## src/rtl/ctrl_seq_pkg.sv

```systemverilog
// Shared types and constants for the accumulator CPU instruction sequencer.
// The WAIT state only exists when CTRL_SEQ_STEP_EN is defined.
package ctrl_seq_pkg;

  typedef enum logic [2:0] {
    S_IDLE,
    S_FETCH,
    S_DECODE,
    S_OPER,
    S_EXEC,
    S_HALT
`ifdef CTRL_SEQ_STEP_EN
    , S_WAIT
`endif
  } state_t;

  localparam logic [3:0] OP_NOP = 4'h0;
  localparam logic [3:0] OP_LDA = 4'h1;
  localparam logic [3:0] OP_STA = 4'h2;
  localparam logic [3:0] OP_ADD = 4'h3;
  localparam logic [3:0] OP_SUB = 4'h4;
  localparam logic [3:0] OP_JMP = 4'h5;
  localparam logic [3:0] OP_JZ  = 4'h6;
  localparam logic [3:0] OP_HLT = 4'hF;

  localparam logic [1:0] ALU_PASS = 2'b00;
  localparam logic [1:0] ALU_ADD  = 2'b01;
  localparam logic [1:0] ALU_SUB  = 2'b10;

  // Strobes an instruction asserts during its EXEC cycle.
  typedef struct packed {
    logic       pc_inc;
    logic       pc_ld;
    logic       addr_sel;
    logic       mem_rd;
    logic       mem_wr;
    logic       acc_ld;
    logic       acc_oe;
    logic [1:0] alu_op;
  } exec_t;

endpackage

```

## src/rtl/ctrl_seq_dec.sv

```systemverilog
// Combinational opcode decoder: instruction class flags and EXEC-cycle strobes.
module ctrl_seq_dec
  import ctrl_seq_pkg::*;
#(
  parameter int OPW = 4
) (
  input  logic [OPW-1:0] opcode,
  input  logic           acc_zero,
  output logic           is_two_byte,
  output logic           is_halt,
  output logic           is_illegal,
  output exec_t          ex
);

  always_comb begin
    is_two_byte = 1'b0;
    is_halt     = 1'b0;
    is_illegal  = 1'b0;
    ex          = '0;
    case (opcode)
      OPW'(OP_NOP): ;
      OPW'(OP_LDA), OPW'(OP_ADD), OPW'(OP_SUB): begin
        is_two_byte = 1'b1;
        ex.addr_sel = 1'b1;
        ex.mem_rd   = 1'b1;
        ex.acc_ld   = 1'b1;
        ex.pc_inc   = 1'b1;
        if (opcode == OPW'(OP_ADD))      ex.alu_op = ALU_ADD;
        else if (opcode == OPW'(OP_SUB)) ex.alu_op = ALU_SUB;
        else                             ex.alu_op = ALU_PASS;
      end
      OPW'(OP_STA): begin
        is_two_byte = 1'b1;
        ex.addr_sel = 1'b1;
        ex.mem_wr   = 1'b1;
        ex.acc_oe   = 1'b1;
        ex.pc_inc   = 1'b1;
      end
      OPW'(OP_JMP): begin
        is_two_byte = 1'b1;
        ex.pc_ld    = 1'b1;
      end
      // The only combinational input dependency of the sequencer outputs.
      OPW'(OP_JZ): begin
        is_two_byte = 1'b1;
        ex.pc_ld    = acc_zero;
        ex.pc_inc   = ~acc_zero;
      end
      OPW'(OP_HLT): is_halt = 1'b1;
      default:      is_illegal = 1'b1;
    endcase
  end

endmodule

```

## src/rtl/ctrl_seq.sv

```systemverilog
// Moore instruction sequencer for the 8-bit accumulator CPU.
// Optional single-step mode (step port + WAIT state) with CTRL_SEQ_STEP_EN.
//
// state    | meaning
// ---------+--------------------------------------------------------
// S_IDLE   | no strobes; waiting for run
// S_FETCH  | read opcode byte at PC into IR
// S_DECODE | advance PC past opcode; branch on instruction class
// S_OPER   | read address byte at PC into MAR
// S_EXEC   | per-opcode memory/accumulator/PC action
// S_HALT   | halted until rst
// S_WAIT   | (step mode) between instructions, waiting for step edge
module ctrl_seq
  import ctrl_seq_pkg::*;
#(
  parameter int OPW = 4,
  parameter int DW  = 8
) (
  input  logic          clk,
  input  logic          rst,
  input  logic          run,
  input  logic [DW-1:0] ir,
  input  logic          acc_zero,
`ifdef CTRL_SEQ_STEP_EN
  input  logic          step,
`endif
  output logic          pc_inc,
  output logic          pc_ld,
  output logic          ir_ld,
  output logic          mar_ld,
  output logic          addr_sel,
  output logic          mem_rd,
  output logic          mem_wr,
  output logic          acc_ld,
  output logic          acc_oe,
  output logic [1:0]    alu_op,
  output logic          halted,
  output logic          illegal
);

  state_t state;
  logic   is_two_byte;
  logic   is_halt;
  logic   is_illegal;
  exec_t  ex;
  logic   unused_ir;

  assign unused_ir = ^ir[DW-OPW-1:0];

  ctrl_seq_dec #(.OPW(OPW)) u_dec (
    .opcode      (ir[DW-1 -: OPW]),
    .acc_zero    (acc_zero),
    .is_two_byte (is_two_byte),
    .is_halt     (is_halt),
    .is_illegal  (is_illegal),
    .ex          (ex)
  );

`ifdef CTRL_SEQ_STEP_EN
  localparam state_t S_NEXT = S_WAIT;
  logic step_q;
  logic step_rise;

  assign step_rise = step & ~step_q;

  always_ff @(posedge clk) begin
    if (rst) step_q <= 1'b0;
    else     step_q <= step;
  end
`else
  localparam state_t S_NEXT = S_FETCH;
`endif

  always_ff @(posedge clk) begin
    if (rst) begin
      state   <= S_IDLE;
      illegal <= 1'b0;
    end else begin
      case (state)
        S_IDLE:   if (run) state <= S_FETCH;
        S_FETCH:  state <= S_DECODE;
        S_DECODE: begin
          if (is_halt || is_illegal) begin
            state <= S_HALT;
            if (is_illegal) illegal <= 1'b1;
          end else if (is_two_byte) begin
            state <= S_OPER;
          end else begin
            state <= S_NEXT;
          end
        end
        S_OPER:   state <= S_EXEC;
        S_EXEC:   state <= S_NEXT;
        S_HALT:   state <= S_HALT;
`ifdef CTRL_SEQ_STEP_EN
        S_WAIT:   if (step_rise) state <= S_FETCH;
`endif
        default:  state <= S_IDLE;
      endcase
    end
  end

  // PC-addressed cycles (FETCH, OPER) never increment the PC.
  always_comb begin
    pc_inc   = 1'b0;
    pc_ld    = 1'b0;
    ir_ld    = 1'b0;
    mar_ld   = 1'b0;
    addr_sel = 1'b0;
    mem_rd   = 1'b0;
    mem_wr   = 1'b0;
    acc_ld   = 1'b0;
    acc_oe   = 1'b0;
    alu_op   = ALU_PASS;
    case (state)
      S_FETCH: begin
        mem_rd = 1'b1;
        ir_ld  = 1'b1;
      end
      S_DECODE: pc_inc = 1'b1;
      S_OPER: begin
        mem_rd = 1'b1;
        mar_ld = 1'b1;
      end
      S_EXEC: begin
        pc_inc   = ex.pc_inc;
        pc_ld    = ex.pc_ld;
        addr_sel = ex.addr_sel;
        mem_rd   = ex.mem_rd;
        mem_wr   = ex.mem_wr;
        acc_ld   = ex.acc_ld;
        acc_oe   = ex.acc_oe;
        alu_op   = ex.alu_op;
      end
      default: ;
    endcase
  end

  assign halted = (state == S_HALT);

endmodule

```

## config.mk

```make
export PLATFORM = ihp-sg13g2
export DESIGN_NAME = ctrl_seq
export DESIGN_NICKNAME = d
export VERILOG_FILES = /design/src/rtl/ctrl_seq_pkg.sv /design/src/rtl/ctrl_seq_dec.sv /design/src/rtl/ctrl_seq.sv
export SDC_FILE = /design/constraint.sdc
export NUM_CORES = 1
export LEC_CHECK = 0
export ABC_CLOCK_PERIOD_IN_PS = 1100
export BUFFER_PORTS_ARGS = -buffer_cell sg13g2_buf_2
export CAP_MARGIN = 0
export CORE_AREA = 18 18 81 84
export CTS_CLUSTER_DIAMETER = 150
export DETAILED_ROUTE_END_ITERATION = 12
export DIE_AREA = 0 0 99 102
export PLACE_DENSITY_LB_ADDON = 0.05
export SLEW_MARGIN = 20
export SYNTH_ARGS = -nofsm -noshare
export SYNTH_HDL_FRONTEND = slang
export SYNTH_SLANG_ARGS = --single-unit
```

## constraint.sdc

```tcl
create_clock -name clk -period 1.1 [get_ports clk]
set_input_delay 0.22 -clock clk [delete_from_list [all_inputs] [get_ports clk]]
set_output_delay 0.22 -clock clk [all_outputs]
set_load 0.02 [all_outputs]
```

==> summary.txt, run 1 <==
Outcome
  – Outcome: complete, no violations

Clock network
  – Root buf cell: buf_2
  – Clk Latency, worst-skew pair: 0.14 ns
  – Clk sinks: 4
  – Cts hold-fix bufs: 0
  – CTS clk-pin slew, worst paths: 0.03 ns
  – CTS Buf Count: 3
  – CTS Buffer Depth: 2
  – TritonCTS clock tree: built
  – # H-tree levels: 1

Yosys
  – Post-Syn Area: 684 um2
  – Synthesized instance count: 57
  – Yosys top cell area share: 0.286
  – Register area share after synthesis: 0.286
  – Synth unique cells: 22
  – #FFs+latches synth: 4
  – Area contributors post-synth: dfrbpq_1, a21oi_1, nor2_1
  – Post-synth top area cell: dfrbpq_1
  – Ys Warns: 1
  – Syn Area/Cell: 12.0 um2
  – Top_reg_cell synth: dfrbpq_1

Pwr
  – NetSw: 99.0 uW
  – Leak Pwr: 183 nW
  – VDD IR-drop max: 1910 uV
  – Clock network power share: 0.222
  – P per Cell Area: 376 mW/mm2
  – Cell Int Power: 313 uW
  – Sequential fraction of design power: 0.524
  – Sw Ratio: 0.240
  – Logic pwr share: 0.254

Timing
  – FMAX: 911 MHz
  – Slew Limit Fails: 0
  – Final Hold Fails: 0
  – Post-route clock period utilization: 0.998
  – RSZ-0062 raised after global routing: true
  – Setup Skew: 0.00328 ns
  – Final setup viols: 0
  – Slew margin rel.: 0.937
  – Max-fanout violation count: 0
  – Post-layout minimum cycle time: 1.10 ns
  – Worst slew pin tran: 0.157 ns
  – Min Hold Slack: 0.200 ns

Layout
  – Register area: 201 um2
  – Antenna cells: 0
  – Fillers: 307
  – Multi-input logic area: 481 um2
  – P&R area growth vs syn: 60.2%
  – Nets: 107
  – Fraction of layout cells with a size suffix above 1: 0.419
  – Post-route cell area: 0.00110 mm2

Global routing
  – Antenna violations before repair: 0
  – Metal4 GRT Util: 0
  – Number of global-route vias before repair: 472
  – Tot GR Track Use: 0.0269
  – Largest net degree at the start of global routing: 9
  – Grt ovf: 0
  – Grt Metal3 use: 0.0457
  – Metal2 global-route usage: 0.0635
  – Global-route wire length before repair: 2.88 mm
  – Most used routing layer: Metal2

Route
  – Vias post-DR: 447
  – Antenna-violating nets left: 0
  – Total wire length: 1.88 mm
  – Via density per instance: 4.81
  – Routed length on Metal2: 1.06 mm
  – Initial DRC count: 21
  – TritonRoute pass-1 iters: 2
  – Routed wire per std cell: 20.2 um
  – Metal3 WL: 824 um
  – DRC violations left: 0
  – Metal4 Routed Length: 0 um

Critical path
  – Worst Path Arrival: 0.88 ns
  – Critical setup path kind: reg2out
  – CP max FO: 4
  – CP Capture Type: output port
  – Critical Path Source Type: flop
  – Required time at the worst-slack endpoint: 0.88 ns

Floorplanning
  – FP Rows: 17
  – Die area: 0.0101 mm2
  – I/O Pins: 25
  – Initial Utilization: 0.171
  – Tap cells: 0
  – Die W: 99 um
  – Core box area: 0.00401 mm2
  – DIE HEIGHT: 102 um

Run
  – Number of max-cap violations: 0

Hold path
  – Hold Path Class: in2reg

Place
  – PortBufs: 20
  – Placed Instance Area: 913 um2
  – RePlAce Congestion: 0.455
  – Post-DP HPWL: 1.53 mm
[critical path, cell delays in order, from the launching register on]
cell and delay [ns]:
dfrbpq_2 0.20, buf_8 0.08, nand3b_1 0.10, buf_2 0.12, nor4_2 0.11, buf_2 0.13
[per-layer routing]
| metal | part of all wire | vias up |
|---|---|---|
| Metal5 | 0 | - |
| Metal1 | - | 261 |
| Metal2 | 0.56 | 186 |
| Metal4 | 0 | 0 |
| Metal3 | 0.44 | 0 |
[flip-flops by register name (all words and copies together) (netlist names)]
signal and cells:
illegal 1, state 3
[synthesized netlist by cell type (all sizes together) (2+ instances only)]
master / instances
inv: 5
nor2: 8
or2: 2
a21oi: 7
nand2b: 2
nor3: 4
nor4: 2
buf: 2
and2: 3
nand2: 3
nand3b: 3
nor2b: 6
dfrbpq: 4
[layout make-up]
type	instances	area share
Tie cell	4	0.0265
Clock buffer	3	0.0248
Sequential cell	4	0.184
Inverter	5	0.0248
Timing Repair Buffer	32	0.301
Multi-Input combinational cell	45	0.439
[power by group through the flow]
stage | logic [mW] | clock network, mW | registers (mW)
final | 0.105 | 0.0916 | 0.216
after global routing | 0.117 | 0.106 | 0.217
after CTS | 0.0967 | 0.0945 | 0.216
after detailed placement | 0.0912 | 0 | 0.215
after global placement | 0.0929 | 0 | 0.215
after floorplan | 0.0535 | 0 | 0.217
[cells in the final DEF (no fill, tap or decap), drive strengths merged]
cell / instances
a21oi: 7
a22oi: 1
and2: 3
and4: 1
buf: 35
dfrbpq: 4
inv: 5
nand2: 3
nand2b: 2
nand3: 1
nand3b: 3
nor2: 8
nor2b: 6
nor3: 4
nor4: 2
o21ai: 1
or2: 2
tiehi: 4
xnor2: 1
[cells by family (layout without fill, tap and decap cells)]
kind of cell,count (synthesis),after routing,share of synthesized area
simple gates,35,35,0.475
compound gates,9,9,0.122
buf+inv,7,40,0.0849
flops,4,4,0.286
other cells,1,4,0.0106
xor+xnor,1,1,0.0212
[final timing paths]
| path | cells past startpoint | endpoint | startpoint | slack (ns) |
|---|---|---|---|---|
| max reg2reg | 7 | state[2]$_SDFFE_PP0P_ | state[2]$_SDFFE_PP0P_ | 0.25 |
| max | 5 | acc_oe | state[2]$_SDFFE_PP0P_ | 0.002 |
| min reg2reg | 2 | illegal$_SDFFE_PP0P_ | illegal$_SDFFE_PP0P_ | 0.30 |
| min | 2 | illegal$_SDFFE_PP0P_ | rst | 0.20 |
[per-stage QoR]
| step | TNS [ns] | cells | power [mW] | setup WS, ns | util |
|---|---|---|---|---|---|
| floorplan | 0 | 60 | 0.271 | 0.0224 | - |
| global placement | 0 | 84 | 0.308 | 0.0226 | 0.228 |
| detailed placement | 0 | 84 | 0.306 | 0.0218 | 0.228 |
| CTS | -0.0636 | 90 | 0.407 | -0.0234 | 0.248 |
| global route | -0.536 | 93 | 0.440 | -0.0839 | 0.273 |
| finish | 0 | 93 | 0.412 | 0.00228 | 0.273 |
[repair_timing]
action / CTS / global route
hold endpoints to repair: 0 / 0
pin swaps: 3 / 6
setup endpoints to repair: 10 / 12
setup buffers: 3 / 3
resized for setup: 6 / 10
gates cloned: 0 / 0
Power figures use the tool's default switching activity.
==> run 2, diff against run 1 <==
- CELL_PAD_IN_SITES_DETAIL_PLACEMENT: unset -> 2
- CELL_PAD_IN_SITES_GLOBAL_PLACEMENT: unset -> 2
==> run 2 against run 1 <==
- the run now ends with setup timing unresolved
- final cell count rose by 6.5%
- clock-buffer cell count did not move
- clock power fell by 3.6%
- non-clock buffer count rose by 6
- critical endpoint unchanged
==> summary.txt, run 2 (synthesized netlist as in run 1, its figures left out) <==
Pwr
  – Pwr Total: 417 uW
  – VDD IR-drop max: 3830 uV
  – P per Cell Area: 382 mW/mm2
  – Leak Pwr: 182 nW

Timing
  – Post-route clock period utilization: 1.04
  – Max-fanout violation count: 0
  – Setup Skew: 0.00197 ns
  – Post-layout minimum cycle time: 1.15 ns
  – Final setup viols: 7
  – Final setup margin: -0.0485 ns
  – Final Hold Fails: 0
  – Slew margin rel.: 0.938
  – Worst slew pin tran: 0.155 ns
  – RSZ-0062 raised after global routing: true
  – FMAX: 871 MHz
  – Slew Limit Fails: 0

Route
  – Total wire length: 2.12 mm
  – Antenna-violating nets left: 0
  – Routed wire per std cell: 21.4 um
  – Via density per instance: 4.80
  – DRC violations left: 0
  – Initial DRC count: 21
  – Vias post-DR: 475
  – TritonRoute pass-1 iters: 4

Floorplanning
  – Initial Utilization: 0.171
  – Die area: 0.0101 mm2
  – FP Rows: 17
  – I/O Pins: 25
  – Core box area: 0.00401 mm2
  – Die W: 99 um
  – DIE HEIGHT: 102 um
  – Tap cells: 0

Layout
  – P&R area growth vs syn: 59.4%
  – Final Non-Filler Cells: 99
  – Final Util: 0.272
  – Commonest cells after routing, fill and taps aside: buf_2, buf_1, nor2_1, a21oi_1, inv_1
  – Top flop regs: state: 3 flops, illegal: 1 flops
  – Nets: 113
  – Fillers: 316
  – Fraction of layout cells with a size suffix above 1: 0.364
  – Post-route cell area: 0.00109 mm2
  – Max reg flops: 3
  – Reg with most FFs: state
  – Most common cell after layout, fill and taps aside: buf_2
  – Antenna cells: 0

Critical path
  – CP max FO: 5
  – Critical path, cell by cell: nor2_2 > nand3b_1 > buf_2 > nor4_2 > buf_2
  – Critical setup path kind: reg2out
  – CP max stage cell: dfrbpq_2
  – Required time at the worst-slack endpoint: 0.88 ns
  – Max stage delay on crit path: 0.20 ns
  – CP Capture Type: output port
  – Crit-path most repeated cell: buf_2
  – Worst Path Arrival: 0.93 ns
  – Critical Path Source Type: flop

Global routing
  – Largest net degree at the start of global routing: 9
  – Global-route wire length before repair: 3.38 mm
  – Number of global-route vias before repair: 522
  – Grt ovf: 0
  – Antenna violations before repair: 0
  – Tot GR Track Use: 0.0318

Place
  – RePlAce Congestion: 0.478
  – Place WS: 0.0385 ns
  – Post-DP HPWL: 1.75 mm
  – Placed Instance Area: 933 um2
  – DP Cell Count: 87
  – PortBufs: 20

Clock network
  – CTS Buf Count: 3
  – Root buf cell: buf_2
  – CTS Buffer Depth: 2
  – Clk Latency, worst-skew pair: 0.13 ns
  – # H-tree levels: 1
  – TritonCTS clock tree: built
  – CTS clk-pin slew, worst paths: 0.03 ns
  – Clk sinks: 4

Run
  – Number of max-cap violations: 0

Outcome
  – Failing checks: setup timing
  – Outcome: finished, violations left

Hold path
  – Hold Path Class: in2reg
## run 2: path summary, 6_finish.rpt
kind	start	end	slack (ns)	depth (start not counted)
setup reg to reg	state[2]$_SDFFE_PP0P_	state[1]$_SDFFE_PP0P_	0.17	6
setup / recovery	state[1]$_SDFFE_PP0P_	acc_oe	-0.05	5
hold reg to reg	illegal$_SDFFE_PP0P_	illegal$_SDFFE_PP0P_	0.28	2
hold / removal	rst	illegal$_SDFFE_PP0P_	0.21	2
## run 2: cell type report
class                   instances  area, um2  area share
repair buffers                 38        337       0.309
clock buffers                   3       27.2      0.0250
inverters                       5       27.2      0.0250
multi-input cells              45        470       0.431
flip-flops and latches          4        200       0.183
tie cells                       4       29.0      0.0266
## run 2: critical path, delay by kind of cell (launching register included)
family | cells | cell delay (ns)
AND/OR/NAND/NOR | 3 | 0.33
buffers and inverters | 2 | 0.25
flip-flops | 1 | 0.20
## run 2: timing repair
| item | 4_1_cts | 5_1_grt |
|---|---|---|
| pin swaps | 3 | 5 |
| hold buffers | 0 | 0 |
| endpoints found under the setup margin | 10 | 11 |
| setup buffers | 7 | 2 |
| gates resized for setup | 6 | 4 |
## run 2: power by group
part	total, mW	internal (mW)	switching [mW]
registers	0.216	0.210	0.00592
logic	0.113	0.0537	0.0587
clock network	0.0883	0.0531	0.0350
total	0.417	0.317	0.0997
## run 2: metal layers
metal	routed length [um]	GRT usage	vias up
Metal5	0	0	-
Metal4	4	0	0
Metal3	855	0.0450	2
Metal2	1260	0.0865	198
Metal1	-	-	275
## run 2: through the flow
step / setup TNS (ns) / hold WS [ns]
floorplan: 0 / 0.276
global placement: 0 / 0.281
detailed placement: 0 / 0.284
CTS: -0.211 / 0.213
global route: -1.10 / 0.204
finish: -0.197 / 0.213
==> run 3, diff against run 2 <==
- SKIP_LAST_GASP: unset -> 1
==> run 3 against run 2 <==
- the run still ends with setup timing unresolved
- final area is the same
- first-iteration DRC count decreased by 19%
- utilization stayed put
- wire length barely moved
- maximum frequency is essentially flat
- register-to-register slack barely moved
- final cell count did not move
- via count fell by 0.63%
- sequential power about the same
- sequential share of layout area stayed put
- critical path type unchanged
==> summary.txt, run 3 (synthesized netlist as in run 1, its figures left out) <==
Floorplanning
  – Initial Utilization: 0.171
  – FP Rows: 17
  – Tap cells: 0
  – Core box area: 0.00401 mm2
  – Die area: 0.0101 mm2
  – Die W: 99 um
  – I/O Pins: 25
  – DIE HEIGHT: 102 um

Timing
  – Slew Limit Fails: 0
  – Final setup margin: -0.0489 ns
  – FMAX: 870 MHz
  – Max-fanout violation count: 0
  – Post-layout minimum cycle time: 1.15 ns
  – Final Hold Fails: 0
  – Final setup viols: 7
  – Post-route clock period utilization: 1.04
  – Slew margin rel.: 0.938
  – RSZ-0062 raised after global routing: true
  – Setup Skew: 0.00222 ns
  – Worst slew pin tran: 0.155 ns

Global routing
  – Antenna violations before repair: 0
  – Number of global-route vias before repair: 522
  – Grt ovf: 0
  – Global-route wire length before repair: 3.38 mm
  – Tot GR Track Use: 0.0317
  – Largest net degree at the start of global routing: 9

Layout
  – Post-route cell area: 0.00109 mm2
  – Nets: 113
  – Commonest cells after routing, fill and taps aside: buf_2, buf_1, nor2_1, a21oi_1, inv_1
  – Antenna cells: 0
  – Top flop regs: state: 3 flops, illegal: 1 flops
  – Final Non-Filler Cells: 99
  – Max reg flops: 3
  – P&R area growth vs syn: 59.4%
  – Most common cell after layout, fill and taps aside: buf_2
  – Reg with most FFs: state
  – Fraction of layout cells with a size suffix above 1: 0.364

Clock network
  – CTS clk-pin slew, worst paths: 0.03 ns
  – # H-tree levels: 1
  – Root buf cell: buf_2
  – CTS Buf Count: 3
  – Clk Latency, worst-skew pair: 0.13 ns
  – CTS Buffer Depth: 2
  – Cts hold-fix bufs: 0
  – TritonCTS clock tree: built
  – Clk sinks: 4

Place
  – Placed Instance Area: 933 um2
  – Post-DP HPWL: 1.75 mm
  – PortBufs: 20
  – RePlAce Congestion: 0.478
  – DP Cell Count: 87

Critical path
  – CP Capture Type: output port
  – CP max FO: 5
  – Critical path, cell by cell: nor2_2 > nand3b_1 > buf_2 > nor4_2 > buf_2
  – R2R setup slack: 0.17 ns
  – Critical setup path kind: reg2out
  – CP max stage cell: dfrbpq_2
  – Crit-path most repeated cell: buf_2
  – RR Startpoint: state[2]$_SDFFE_PP0P_
  – Max stage delay on crit path: 0.21 ns
  – Worst Path Arrival: 0.93 ns
  – Required time at the worst-slack endpoint: 0.88 ns
  – R2r worst-path depth: 6
  – Critical Path Source Type: flop
  – Capturing point of the worst reg2reg path: state[1]$_SDFFE_PP0P_

Outcome
  – Failing checks: setup timing
  – Outcome: finished, violations left

Hold path
  – Hold depth: 2
  – Hold Path Class: in2reg
  – Min-delay src: rst
  – Worst-case hold path end point: illegal$_SDFFE_PP0P_

Route
  – DRC violations left: 0
  – Routed wire per std cell: 21.4 um
  – Initial DRC count: 17
  – Antenna-violating nets left: 0
  – Vias post-DR: 472
  – Via density per instance: 4.77
  – TritonRoute pass-1 iters: 4
  – Total wire length: 2.12 mm

Run
  – Number of max-cap violations: 0

Pwr
  – Leak Pwr: 182 nW
  – P per Cell Area: 382 mW/mm2
  – VDD IR-drop max: 3830 uV
==> run 3: cell counts in the layout (fill, tap and decap cells not counted) <==
Identical to the previous run, type by type.
==> run 3: worst max-delay path: cells and delay by family, from the launching register on <==
kind / cells / cell delay (ns)
buf+inv: 2 / 0.25
simple gates: 3 / 0.33
flops: 1 / 0.21
==> run 3: timing repair <==
action	in CTS	in global routing
gates resized for setup	6	4
setup buffers	7	2
setup endpoints to repair	10	11
pin swaps	3	5
==> run 3: area by class of cell <==
type	instances	area, um2
timing repair buffer	38	337
sequential	4	200
inverter	5	27.2
multi-input combinational	45	470
fill	316	2920
tie	4	29.0
clock buffer	3	27.2
==> run 3: worst max path at each step <==
stage | from | to | slack (ns) | cells after the start
after floorplan | state[0]$_SDFFE_PP0P_ | mem_wr | 0.02 | 4
after global placement | ir[7] | alu_op[1] | 0.05 | 5
after detailed placement | ir[7] | alu_op[1] | 0.04 | 5
after CTS | state[1]$_SDFFE_PP0P_ | acc_oe | -0.05 | 5
after global routing | state[1]$_SDFFE_PP0P_ | mem_rd | -0.15 | 6
final | state[1]$_SDFFE_PP0P_ | acc_oe | -0.05 | 5
==> run 3: report_power, final <==
part           switching, mW  internal, mW  total [mW]
logic                 0.0588        0.0537       0.113
clock network         0.0353        0.0531      0.0885
registers            0.00592         0.210       0.216
==> run 3: metal layers <==
metal | part of all wire | up-vias | wire [um] | global-route usage
Metal5 | 0 | - | 0 | 0
Metal4 | 0 | 0 | 0 | 0
Metal3 | 0.40 | 0 | 851 | 0.0450
Metal2 | 0.60 | 197 | 1270 | 0.0860
Metal1 | - | 275 | - | -
==> run 3: metrics by stage <==
step / setup TNS, ns / hold slack, ns / power [mW] / utilization / worst slack (ns)
2_1_floorplan: 0 / 0.276 / 0.271 / - / 0.0224
3_3_place_gp: 0 / 0.281 / 0.310 / 0.233 / 0.0483
3_5_place_dp: 0 / 0.284 / 0.311 / 0.233 / 0.0385
4_1_cts: -0.211 / 0.213 / 0.416 / 0.263 / -0.0473
5_1_grt: -1.10 / 0.204 / 0.450 / 0.272 / -0.155
6_report: -0.203 / 0.212 / 0.417 / 0.272 / -0.0489
